**src/rtl/fp_seq_ctrl.sv**
```systemverilog
// fp_seq_ctrl -- multi-cycle sequencer for the FP arithmetic datapaths.
//
// Walks NUM_STAGES compute stages, one per cycle, raising a one-hot load
// enable and a stage index for the active stage. It has a start/ready
// handshake, latches the operation mode on accept, can skip from stage 0
// straight to the last stage on a special operand, supports abort, and can
// hold the result until it is acknowledged.
//
// Ports:
//   clk, rst      clock; synchronous active-high reset
//   start, mode   request and operation mode (mode latched on accept)
//   special_case  NaN/Inf/zero flag, looked at only in stage 0
//   abort         cancel the operation in RUN or DONE
//   result_ack    consumer took the result (HOLD_RESULT=1 only)
//   op_ready      start is accepted this cycle
//   busy          a compute stage is active
//   stage_load    one-hot load enable of the active stage
//   stage_sel     index of the active stage (0 outside RUN)
//   mode_q        mode latched at the last accept
//   done          result valid
module fp_seq_ctrl #(
  parameter  int NUM_STAGES  = 5,
  parameter  int MODE_W      = 2,
  parameter  int HOLD_RESULT = 1,
  localparam int STAGE_W     = $clog2(NUM_STAGES)
) (
  input  logic                  clk,
  input  logic                  rst,
  input  logic                  start,
  input  logic [MODE_W-1:0]     mode,
  input  logic                  special_case,
  input  logic                  abort,
  input  logic                  result_ack,
  output logic                  op_ready,
  output logic                  busy,
  output logic [NUM_STAGES-1:0] stage_load,
  output logic [STAGE_W-1:0]    stage_sel,
  output logic [MODE_W-1:0]     mode_q,
  output logic                  done
);

  typedef enum logic [1:0] {S_IDLE, S_RUN, S_DONE} state_e;

  localparam logic [STAGE_W-1:0] LAST = STAGE_W'(NUM_STAGES - 1);

  state_e              state_q, state_d;
  logic [STAGE_W-1:0]  stage_q, stage_d;
  logic [MODE_W-1:0]   mode_d;

  // State register
  always_ff @(posedge clk) begin
    if (rst) begin
      state_q <= S_IDLE;
      stage_q <= '0;
      mode_q  <= '0;
    end else begin
      state_q <= state_d;
      stage_q <= stage_d;
      mode_q  <= mode_d;
    end
  end

  // op_ready is the only output that looks at live inputs: in DONE it opens
  // on result_ack so a new op can be accepted in the same cycle (no bubble).
  always_comb begin
    op_ready = (state_q == S_IDLE) ||
               ((state_q == S_DONE) && ((HOLD_RESULT == 0) || result_ack));
  end

  // Next state
  always_comb begin
    state_d = state_q;
    stage_d = stage_q;
    mode_d  = mode_q;
    unique case (state_q)
      S_IDLE: begin
        // abort is meaningless here; start is still honoured
        if (start) begin
          state_d = S_RUN;
          stage_d = '0;
          mode_d  = mode;
        end
      end
      S_RUN: begin
        if (abort) begin
          state_d = S_IDLE;
          stage_d = '0;
        end else if (stage_q == LAST) begin
          state_d = S_DONE;
          stage_d = '0;
        end else if ((stage_q == '0) && special_case) begin
          // special operand: result comes from the last (round) stage only
          stage_d = LAST;
        end else begin
          stage_d = stage_q + STAGE_W'(1);
        end
      end
      S_DONE: begin
        if (abort) begin
          state_d = S_IDLE;
        end else if (op_ready) begin
          if (start) begin
            state_d = S_RUN;
            stage_d = '0;
            mode_d  = mode;
          end else begin
            state_d = S_IDLE;
          end
        end
      end
      default: begin
        state_d = S_IDLE;
        stage_d = '0;
      end
    endcase
  end

  // Registered-state output decode
  always_comb begin
    busy       = (state_q == S_RUN);
    done       = (state_q == S_DONE);
    stage_load = '0;
    stage_sel  = '0;
    if (busy) begin
      stage_load = NUM_STAGES'(1) << stage_q;
      stage_sel  = stage_q;
    end
  end

endmodule

```
**config.mk**
```make
export PLATFORM = asap7
export DESIGN_NAME = fp_seq_ctrl
export DESIGN_NICKNAME = d
export VERILOG_FILES = /design/src/rtl/fp_seq_ctrl.sv
export SDC_FILE = /design/constraint.sdc
export NUM_CORES = 1
export LEC_CHECK = 0
export BUFFER_PORTS_ARGS = -buffer_cell BUFx2_ASAP7_75t_R
export CORE_MARGIN = 1.2
export CORE_UTILIZATION = 35
export CORNER = WC
export CTS_BUF_LIST = BUFx4_ASAP7_75t_R
export DETAILED_ROUTE_END_ITERATION = 16
export GPL_TIMING_DRIVEN = 0
export PLACE_DENSITY = 0.61
export RECOVER_POWER = 100
export SYNTH_ARGS = -nofsm -noshare
export SYNTH_HDL_FRONTEND = slang
export SYNTH_SLANG_ARGS = --single-unit
```
**constraint.sdc**
```tcl
# times in ps, capacitances in fF
create_clock -name clk -period 310 [get_ports clk]
set_input_delay 62 -clock clk [delete_from_list [all_inputs] [get_ports clk]]
set_output_delay 62 -clock clk [all_outputs]
set_load 3 [all_outputs]
```
==> impl_metrics.json, run 1 <==
{
  "rsz0062_at_grt": "true",
  "failed_checks": "negative setup slack",
  "crit_type": "register to output pin",
  "cp_top_family": "simple AND/OR/NAND/NOR gates",
  "syn_nets": 75,
  "hold_class": "primary input to register",
  "reg2reg_to": "stage_q[2]",
  "syn_inst": 67,
  "nets": 113,
  "powerDensity_mw_per_mm2": 6040,
  "cp_num_cells": 4,
  "slowest_delay_ps": 87,
  "cts_root_buf": "BUFx4",
  "rr_startpoint": "state_q[0]",
  "drc": 0,
  "drv_slew": 0,
  "startpoint": "state_q[0]",
  "crit_chain": "INVx2 -> AND2x6 -> AND4x2 -> BUFx6f",
  "finalCritPeriodShare": 1.18,
  "drtPass1Iterations": 2,
  "area_delta_synth_final_pct": 55.2,
  "globalplace.congestion": 0.457,
  "final_util": 0.607,
  "routed_via_density": 5.62,
  "routedWlPerCell_um": 1.42,
  "worstSetupStartpointType": "register",
  "synth-seq-cells": 7,
  "ios": 21,
  "cts_made_buffers": 3,
  "max_freq_mhz": 2740,
  "clkLatencyLatePin_ps": 65,
  "vdd_drop_max_v": 0.00186,
  "drv_cap": 0,
  "drive_above_1_share": 0.625,
  "num_rows": 16,
  "status": "finished with violations",
  "grt_pass1_vias": 730,
  "p_leak_nw": 192,
  "ys_types": 25,
  "tightest_slew_ps": 83.5,
  "gr-usage-all-layers": 0.0498,
  "finalWirelength_um": 193,
  "synth_area_um2": 7.84,
  "cts_tree": "built",
  "coreArea_um2": 20.1,
  "h-tree-depth": 1,
  "die_x_um": 7.13,
  "cp.arrival_ps": 303,
  "dieArea_um2": 50.9,
  "finalSetupViolCount": 17,
  "skew_ps": 1.60,
  "n_antenna_cell": 0,
  "drt-initial-drc-count": 11,
  "cp-end-kind": "output pin",
  "finalWorstSetupSlack_ps": -54.6,
  "yosysWarningCount": 1,
  "num_vias": 764,
  "min_period_ps": 365,
  "grt.overflow.total": 0,
  "cp.required_ps": 248,
  "cp_slowest_cell": "DFFHQNx1",
  "crit_path_max_fanout": 8,
  "port_buffers": 20,
  "hold_viol": 0,
  "grt_pass1_wl_um": 317,
  "p_total_w": 0.0000735,
  "ant_nets": 0,
  "grt_max_degree": 10,
  "clock_sinks": 7,
  "place_hpwl_um": 129,
  "max-slew-margin-rel": 0.739,
  "mostFrequentLayoutCell": "BUFx2",
  "initial_core_util": 0.391,
  "setup_tns_ps": -549,
  "critPathCapture": "stage_load[2]",
  "r2r_slack_ps": -25,
  "syn_area_per_cell_um2": 0.117,
  "clkTransAtPathRegs_ps": 19,
  "cp_num_buf_inv": 2,
  "seq_area_frac_synth": 0.260,
  "final_cell_mix": "BUFx2 (23), BUFx3 (10), BUFx6f (7), DFFHQNx1 (7)",
  "cts_buffer_depth": 2,
  "ff2ff_path_depth": 6,
  "die_h_um": 7.13
}
logic make-up (layout without fill, tap and decap cells):
family                 Yosys count  after routing  synth area share
AO/OA/AOI/OAI                   19             19             0.299
flip-flops                       7              7             0.260
buffers and inverters           16             53             0.136
AND/OR/NAND/NOR                 25             25             0.305
flip-flops by register name (all words and copies together) (netlist names):
signal and cells:
mode_q 2, stage_q 3, state_q 2
synth_stat cells (all sizes together):
cell type | instances | area, um^2
AND2 | 5 | 0.525
OR3 | 2 | 0.175
AND3 | 6 | 0.525
AO32 | 1 | 0.117
AND4 | 5 | 0.510
AOI211 | 1 | 0.175
OR2 | 2 | 0.175
NAND2 | 1 | 0.0875
OR4 | 2 | 0.219
OA211 | 3 | 0.350
OA31 | 1 | 0.219
OAI21 | 1 | 0.117
AOI21 | 3 | 0.350
NOR2 | 2 | 0.175
AO221 | 1 | 0.146
OA21 | 2 | 0.204
AO211 | 1 | 0.233
AO21 | 5 | 0.437
INV | 9 | 0.408
DFFHQN | 7 | 2.04
BUF | 7 | 0.656
per-layer routing:
layer | vias up | routed length, um | GRT usage
M5 | 0 | 9 | 0.0296
M1 | 309 | - | -
M6 | 0 | 0 | 0
M2 | 403 | 73 | 0.0926
M7 | - | 0 | 0
M4 | 10 | 19 | 0.0223
M3 | 42 | 92 | 0.0989
power breakdown:
part	leakage [nW]	internal, W	switching, W
sequential	18.7	0.0000230	0.000000566
clock	6.60	0.0000179	0.00000760
combinational	166	0.0000132	0.0000110
total	192	0.0000541	0.0000192
through the flow:
stage / area [um^2] / hold WS (ps) / worst slack [ps] / std cells
global route: 12.2 / 22.6 / -63.6 / 136
CTS: 12.2 / 20.8 / -52.0 / 136
finish: 12.2 / 20.6 / -54.6 / 136
floorplan: 7.89 / 53.3 / -2.44 / 67
detailed placement: 10.3 / 92.2 / -39.2 / 119
global placement: 10.3 / 91.2 / -39.2 / 119
layout make-up:
type | instances | area, um^2
fillers | 129 | 7.89
multi-input cells | 44 | 4.78
well taps | 32 | 0.933
flip-flops and latches | 7 | 2.04
clock buffers | 4 | 0.408
inverters | 9 | 0.437
plain buffers | 6 | 0.539
repair buffers | 34 | 3.03
how the worst min path moves through the flow:
| stage | start | end | slack (ps) | depth (start not counted) |
|---|---|---|---|---|
| final | rst | stage_q[0] | 21 | 2 |
| after global routing | rst | stage_q[0] | 23 | 2 |
| after CTS | rst | stage_q[0] | 21 | 2 |
| after detailed placement | rst | stage_q[0] | 92 | 2 |
| after global placement | rst | stage_q[0] | 91 | 2 |
| after floorplan | rst | stage_q[0] | 53 | 1 |
what timing repair did:
action / 4_1_cts / 5_1_grt
setup endpoints to repair: 14 / 17
pin swaps: 5 / 0
gates resized for setup: 22 / 0
setup buffers: 14 / 0
hold buffers: 0 / 0
Note: power is estimated with default switching activity, not from simulation.
==> run 2: changes to the inputs <==
--- a/config.mk
+++ b/config.mk
@@ -12,7 +12,7 @@
 export CTS_BUF_LIST = BUFx4_ASAP7_75t_R
 export DETAILED_ROUTE_END_ITERATION = 16
 export GPL_TIMING_DRIVEN = 0
-export PLACE_DENSITY = 0.61
+export PLACE_DENSITY = 0.59
 export RECOVER_POWER = 100
 export SYNTH_ARGS = -nofsm -noshare
 export SYNTH_HDL_FRONTEND = slang
==> constraint.sdc (replaced) <==
# times in ps, capacitances in fF
create_clock -name clk -period 380 [get_ports clk]
set_input_delay 76 -clock clk [delete_from_list [all_inputs] [get_ports clk]]
set_output_delay 76 -clock clk [all_outputs]
set_load 3 [all_outputs]
==> run 2 against run 1 <==
Effect of this change: the flow now finishes without violations; via count is 11% lower; combinational power fell by 28%; final cell count down 3.7%; largest cell class unchanged.
==> impl_metrics.json, run 2 (synthesis results as in run 1) <==
{
  "status": "finished, final reports clean",
  "finalCritPeriodShare": 0.983,
  "globalplace.congestion": 0.478,
  "cp_num_buf_inv": 2,
  "cp.required_ps": 304,
  "cell_internal_pwr_w": 0.0000424,
  "cp_num_cells": 4,
  "max-slew-margin-rel": 0.749,
  "cts_tree": "built",
  "drv_slew": 0,
  "clock_power_share": 0.359,
  "crit_type": "register to output pin",
  "setup_tns_ps": 0,
  "dpl.cell_count": 119,
  "p_seq_frac": 0.336,
  "slowest_delay_ps": 95,
  "finalSetupViolCount": 0,
  "coreArea_um2": 20.1,
  "max_freq_mhz": 2680,
  "powerDensity_mw_per_mm2": 5070,
  "wl_m4_um": 16,
  "initial_core_util": 0.391,
  "grt.overflow.total": 0,
  "final_cell_mix": "BUFx2 (29), DFFHQNx1 (7), INVx1 (6), AND3x1 (6)",
  "num_vias": 683,
  "instances_no_fill": 131,
  "port_buffers": 20,
  "drc": 0,
  "cts_buffer_depth": 2,
  "clkLatencyLatePin_ps": 65,
  "route.m3.wl_um": 69,
  "area_delta_synth_final_pct": 44.4,
  "routedWlPerCell_um": 1.30,
  "grt_pass1_vias": 683,
  "hold_path_depth": 2,
  "cp_top_family": "flip-flops",
  "skew_ps": 1.94,
  "final_util": 0.565,
  "drtPass1Iterations": 2,
  "n_antenna_cell": 0,
  "vdd_drop_max_v": 0.00191,
  "clock_sinks": 7,
  "mostFrequentLayoutCell": "BUFx2",
  "drive_above_1_share": 0.576,
  "grt_pass1_wl_um": 281,
  "finalWirelength_um": 170,
  "p_leak_nw": 159,
  "die_x_um": 7.13,
  "power_frac_comb": 0.304,
  "worstSetupStartpointType": "register",
  "startpoint": "state_q[0]",
  "grt_max_degree": 11,
  "rsz0062_at_grt": "true",
  "h-tree-depth": 1,
  "cp_slowest_cell": "DFFHQNx1",
  "dieArea_um2": 50.9,
  "cp-end-kind": "output pin",
  "swShare": 0.259,
  "regMostFlops": "stage_q",
  "gr-usage-all-layers": 0.0437,
  "worstHoldStart": "rst",
  "num_rows": 16,
  "tightest_slew_ps": 80.4,
  "routed_via_density": 5.21,
  "drv_cap": 0,
  "cts_root_buf": "BUFx4",
  "hold_class": "primary input to register",
  "cp.arrival_ps": 298,
  "ios": 21,
  "clkTransAtPathRegs_ps": 19,
  "place_hpwl_um": 127,
  "ant_nets": 0,
  "rr_startpoint": "state_q[1]",
  "top_regs": "stage_q x3, mode_q x2, state_q x2",
  "die_h_um": 7.13,
  "p_sw_w": 0.0000149,
  "largest_reg_flops": 3,
  "ff2ff_path_depth": 7,
  "hold_viol": 0,
  "min_period_ps": 374,
  "cts_made_buffers": 3,
  "drt-initial-drc-count": 6,
  "nets": 108,
  "crit_path_max_fanout": 7,
  "wl_m2_um": 74,
  "crit_chain": "INVx3 -> AND2x6 -> AND4x1 -> BUFx3"
}
==> run 2: cell types whose count changed in the layout (fill, tap and decap cells not counted) <==
cell	before	now
AND4x2	3	0
BUFx3	10	4
INVx2	3	2
INVx3	0	1
BUFx6f	7	2
BUFx2	23	29
AND4x1	2	5
==> run 2: stage by stage <==
step                      hold slack, ps  area [um^2]  power [W]  setup WS, ps
after floorplan                     67.3         7.84  0.0000318          52.1
after global placement               106         10.2  0.0000360          20.4
after detailed placement             107         10.2  0.0000360          22.3
after CTS                           36.1         11.0  0.0000575          1.61
after global routing                36.5         11.3  0.0000596         -3.51
final                               35.4         11.3  0.0000575          6.38
==> run 2: power groups by stage <==
stage / sequential (W) / clock, W / combinational (W)
floorplan: 0.0000200 / 0 / 0.0000118
global placement: 0.0000201 / 0 / 0.0000159
detailed placement: 0.0000201 / 0 / 0.0000159
CTS: 0.0000193 / 0.0000209 / 0.0000173
global route: 0.0000194 / 0.0000217 / 0.0000185
finish: 0.0000193 / 0.0000206 / 0.0000175
==> run 2: area by class of cell <==
cell class / instances / area (um^2)
buffer: 7 / 0.671
clock buffer: 4 / 0.408
fill: 129 / 8.73
inverter: 9 / 0.452
multi-input combinational: 44 / 4.74
sequential: 7 / 2.04
tap: 32 / 0.933
timing repair buffer: 28 / 2.08
==> run 2: worst reg2reg max path: stages, from the launching register on <==
cell and delay, ps:
DFFHQNx1 79, BUFx6f 36, BUFx2 32, OR3x1 47, OA21x2 29, OR2x2 33
OA211x2 51, BUFx2 30
==> run 2: path summary, 6_finish.rpt <==
path / endpoint / slack (ps)
max: stage_load[2] / 6
min: stage_q[0] / 35
max reg2reg: state_q[0] / 41
min reg2reg: state_q[1] / 132
==> run 2: per-layer routing <==
metal	share of wire	GRT usage
M7	0	0
M5	0.059	0.0305
M4	0.094	0.0198
M3	0.41	0.0712
M6	0	0
M2	0.44	0.0955
==> run 2: timing repair <==
action | 4_1_cts | 5_1_grt
pin swaps | 0 | 3
hold buffers | 0 | 0
setup endpoints to repair | 9 | 4
gates resized for setup | 3 | 6
setup buffers | 4 | 4
hold endpoints to repair | 0 | 0
==> run 3: changes to the inputs <==
--- a/config.mk
+++ b/config.mk
@@ -5,6 +5,7 @@
 export SDC_FILE = /design/constraint.sdc
 export NUM_CORES = 1
 export LEC_CHECK = 0
+export ABC_AREA = 1
 export BUFFER_PORTS_ARGS = -buffer_cell BUFx2_ASAP7_75t_R
 export CORE_MARGIN = 1.2
 export CORE_UTILIZATION = 35
@@ -12,7 +13,7 @@
 export CTS_BUF_LIST = BUFx4_ASAP7_75t_R
 export DETAILED_ROUTE_END_ITERATION = 16
 export GPL_TIMING_DRIVEN = 0
-export PLACE_DENSITY = 0.59
+export PLACE_DENSITY = 0.58
 export RECOVER_POWER = 100
 export SYNTH_ARGS = -nofsm -noshare
 export SYNTH_HDL_FRONTEND = slang
==> run 3 against run 2 <==
Effect of this change: the run now ends with negative setup slack unresolved; power up 8.3%; cell area increased by 11%; worst hold slack better by 1.4 ps; combinational power up 22%; highest routed layer unchanged.
==> impl_metrics.json, run 3 <==
{
  "place_hpwl_um": 131,
  "min_period_ps": 383,
  "synthTopCellsByArea": "DFFHQNx1 (23%), NOR2x1 (13%), OAI21x1 (12%), AOI21x1 (9.0%), NAND3x1 (7.1%)",
  "cts_buffer_depth": 2,
  "area_delta_synth_final_pct": 39.7,
  "largest_reg_flops": 3,
  "netlist.area_leader.share": 0.226,
  "tightest_slew_ps": 86.2,
  "synth-seq-cells": 7,
  "ios": 21,
  "globalplace.congestion": 0.457,
  "vdd_drop_max_v": 0.00166,
  "hold_viol": 0,
  "instances_no_fill": 145,
  "routedWlPerCell_um": 1.06,
  "worstSetupStartpointType": "register",
  "syn_area_per_cell_um2": 0.116,
  "rsz0062_at_grt": "true",
  "mostFrequentLayoutCell": "BUFx2",
  "seq_area_frac_synth": 0.226,
  "grt_pass1_vias": 695,
  "powerDensity_mw_per_mm2": 4930,
  "n_antenna_cell": 0,
  "fillers": 154,
  "setup_tns_ps": -2.99,
  "drive_above_1_share": 0.450,
  "final_cell_mix": "BUFx2 (22), NOR2x1 (13), INVx1 (12)",
  "timing.hold.ws_ps": 36.8,
  "grt.overflow.total": 0,
  "dieArea_um2": 56.0,
  "cp.required_ps": 304,
  "async_reset_ff_frac": 0,
  "failed_checks": "negative setup slack",
  "synth_area_um2": 9.04,
  "dpl.cell_count": 133,
  "ant_nets": 0,
  "drc": 0,
  "cts_tree": "built",
  "drv_slew": 0,
  "coreArea_um2": 24.4,
  "cts_made_buffers": 3,
  "synth_top_cells_by_count": "INVx1 (13), NOR2x1 (13), OAI21x1 (9)",
  "routed_via_density": 4.72,
  "die_x_um": 7.48,
  "initial_core_util": 0.370,
  "nets": 118,
  "drv_cap": 0,
  "yosys.area.top_type": "DFFHQNx1",
  "syn_inst": 78,
  "yosysWarningCount": 1,
  "max-slew-margin-rel": 0.731,
  "num_rows": 18,
  "finalCritPeriodShare": 1.01,
  "crit_path_max_fanout": 4,
  "finalSetupViolCount": 1,
  "hold_class": "primary input to register",
  "cts_hold_buf": 0,
  "grt_pass1_wl_um": 285,
  "cp.arrival_ps": 307,
  "max_freq_mhz": 2610,
  "cp-end-kind": "output pin",
  "skew_ps": 1.48,
  "clkLatencyLatePin_ps": 66,
  "cts_root_buf": "BUFx4",
  "gr-usage-all-layers": 0.0386,
  "post-place-ws_ps": 7.37,
  "die_h_um": 7.48,
  "clock_sinks": 7,
  "finalWorstSetupSlack_ps": -2.99,
  "drt-initial-drc-count": 16,
  "num_vias": 684,
  "status": "finished with violations",
  "drtPass1Iterations": 2,
  "grt_max_degree": 9,
  "clkTransAtPathRegs_ps": 19,
  "crit_type": "register to output pin",
  "port_buffers": 19,
  "finalWirelength_um": 154,
  "regMostFlops": "stage_q",
  "ys.flop_type": "DFFHQNx1",
  "h-tree-depth": 1,
  "ys_types": 21,
  "top_regs": "stage_q x3, mode_q x2, state_q x2",
  "syn_nets": 86,
  "p_leak_nw": 166
}
run 3: changes by cell type in the layout (fill, tap and decap cells not counted), sizes merged, moves of 4 or more:
cell and change:
AND4 -4, AOI21 +4, AO21 -5, NAND2 +5
NAND3 +4, INV +6, NOR2 +12, OAI21 +8
run 3: cell families (layout without fill, tap and decap cells):
kind of cell,count (synthesis),after routing,synth area share
compound gates,19,19,0.245
buf+inv,20,51,0.142
flops,7,7,0.226
simple gates,31,31,0.369
xor+xnor,1,1,0.0177
run 3: critical path, stage by stage (launching register included):
cell and delay [ps]:
DFFHQNx2 104, INVx5 19, NAND2x2 21, INVx2 18, AND4x2 50, BUFx6f 28
run 3: metal layers:
layer | vias up | part of all wire | wire length, um | track usage
M1 | 305 | - | - | -
M4 | 18 | 0.052 | 8 | 0.0138
M2 | 333 | 0.42 | 64 | 0.0837
M6 | 0 | 0 | 0 | 0
M3 | 28 | 0.45 | 69 | 0.0700
M7 | - | 0 | 0 | 0
M5 | 0 | 0.071 | 11 | 0.0223
run 3: metrics by stage:
stage,utilization,power [W],cell area (um^2)
2_1_floorplan,-,0.0000353,9.04
3_3_place_gp,0.470,0.0000393,11.5
3_5_place_dp,0.470,0.0000393,11.5
4_1_cts,0.508,0.0000621,12.4
5_1_grt,0.517,0.0000648,12.6
6_report,0.517,0.0000622,12.6
run 3: worst paths after layout:
check	from	slack (ps)	cells after the start	endpoint
worst max-delay path	state_q[0]	-3	5	stage_load[0]
worst min-delay path	rst	37	2	stage_q[1]
worst max register to register	state_q[1]	59	7	mode_q[1]
worst min register to register	mode_q[0]	78	1	mode_q[0]
run 3: power by group:
part	internal [W]	switching, W
clock	0.0000146	0.00000651
sequential	0.0000189	0.000000797
combinational	0.00000935	0.0000118
run 3: cell type report:
class | count | area (um^2) | area share
tap | 36 | 1.05 | 0.0831
inverter | 15 | 0.744 | 0.0589
sequential | 7 | 2.06 | 0.163
timing repair buffer | 27 | 2.17 | 0.172
clock buffer | 4 | 0.408 | 0.0323
multi-input combinational | 51 | 5.66 | 0.448
buffer | 5 | 0.539 | 0.0427
run 3: repair_timing:
action / CTS / global route
resized for setup: 8 / 2
pin swaps: 2 / 1
endpoints found under the setup margin: 9 / 6
setup buffers: 4 / 4
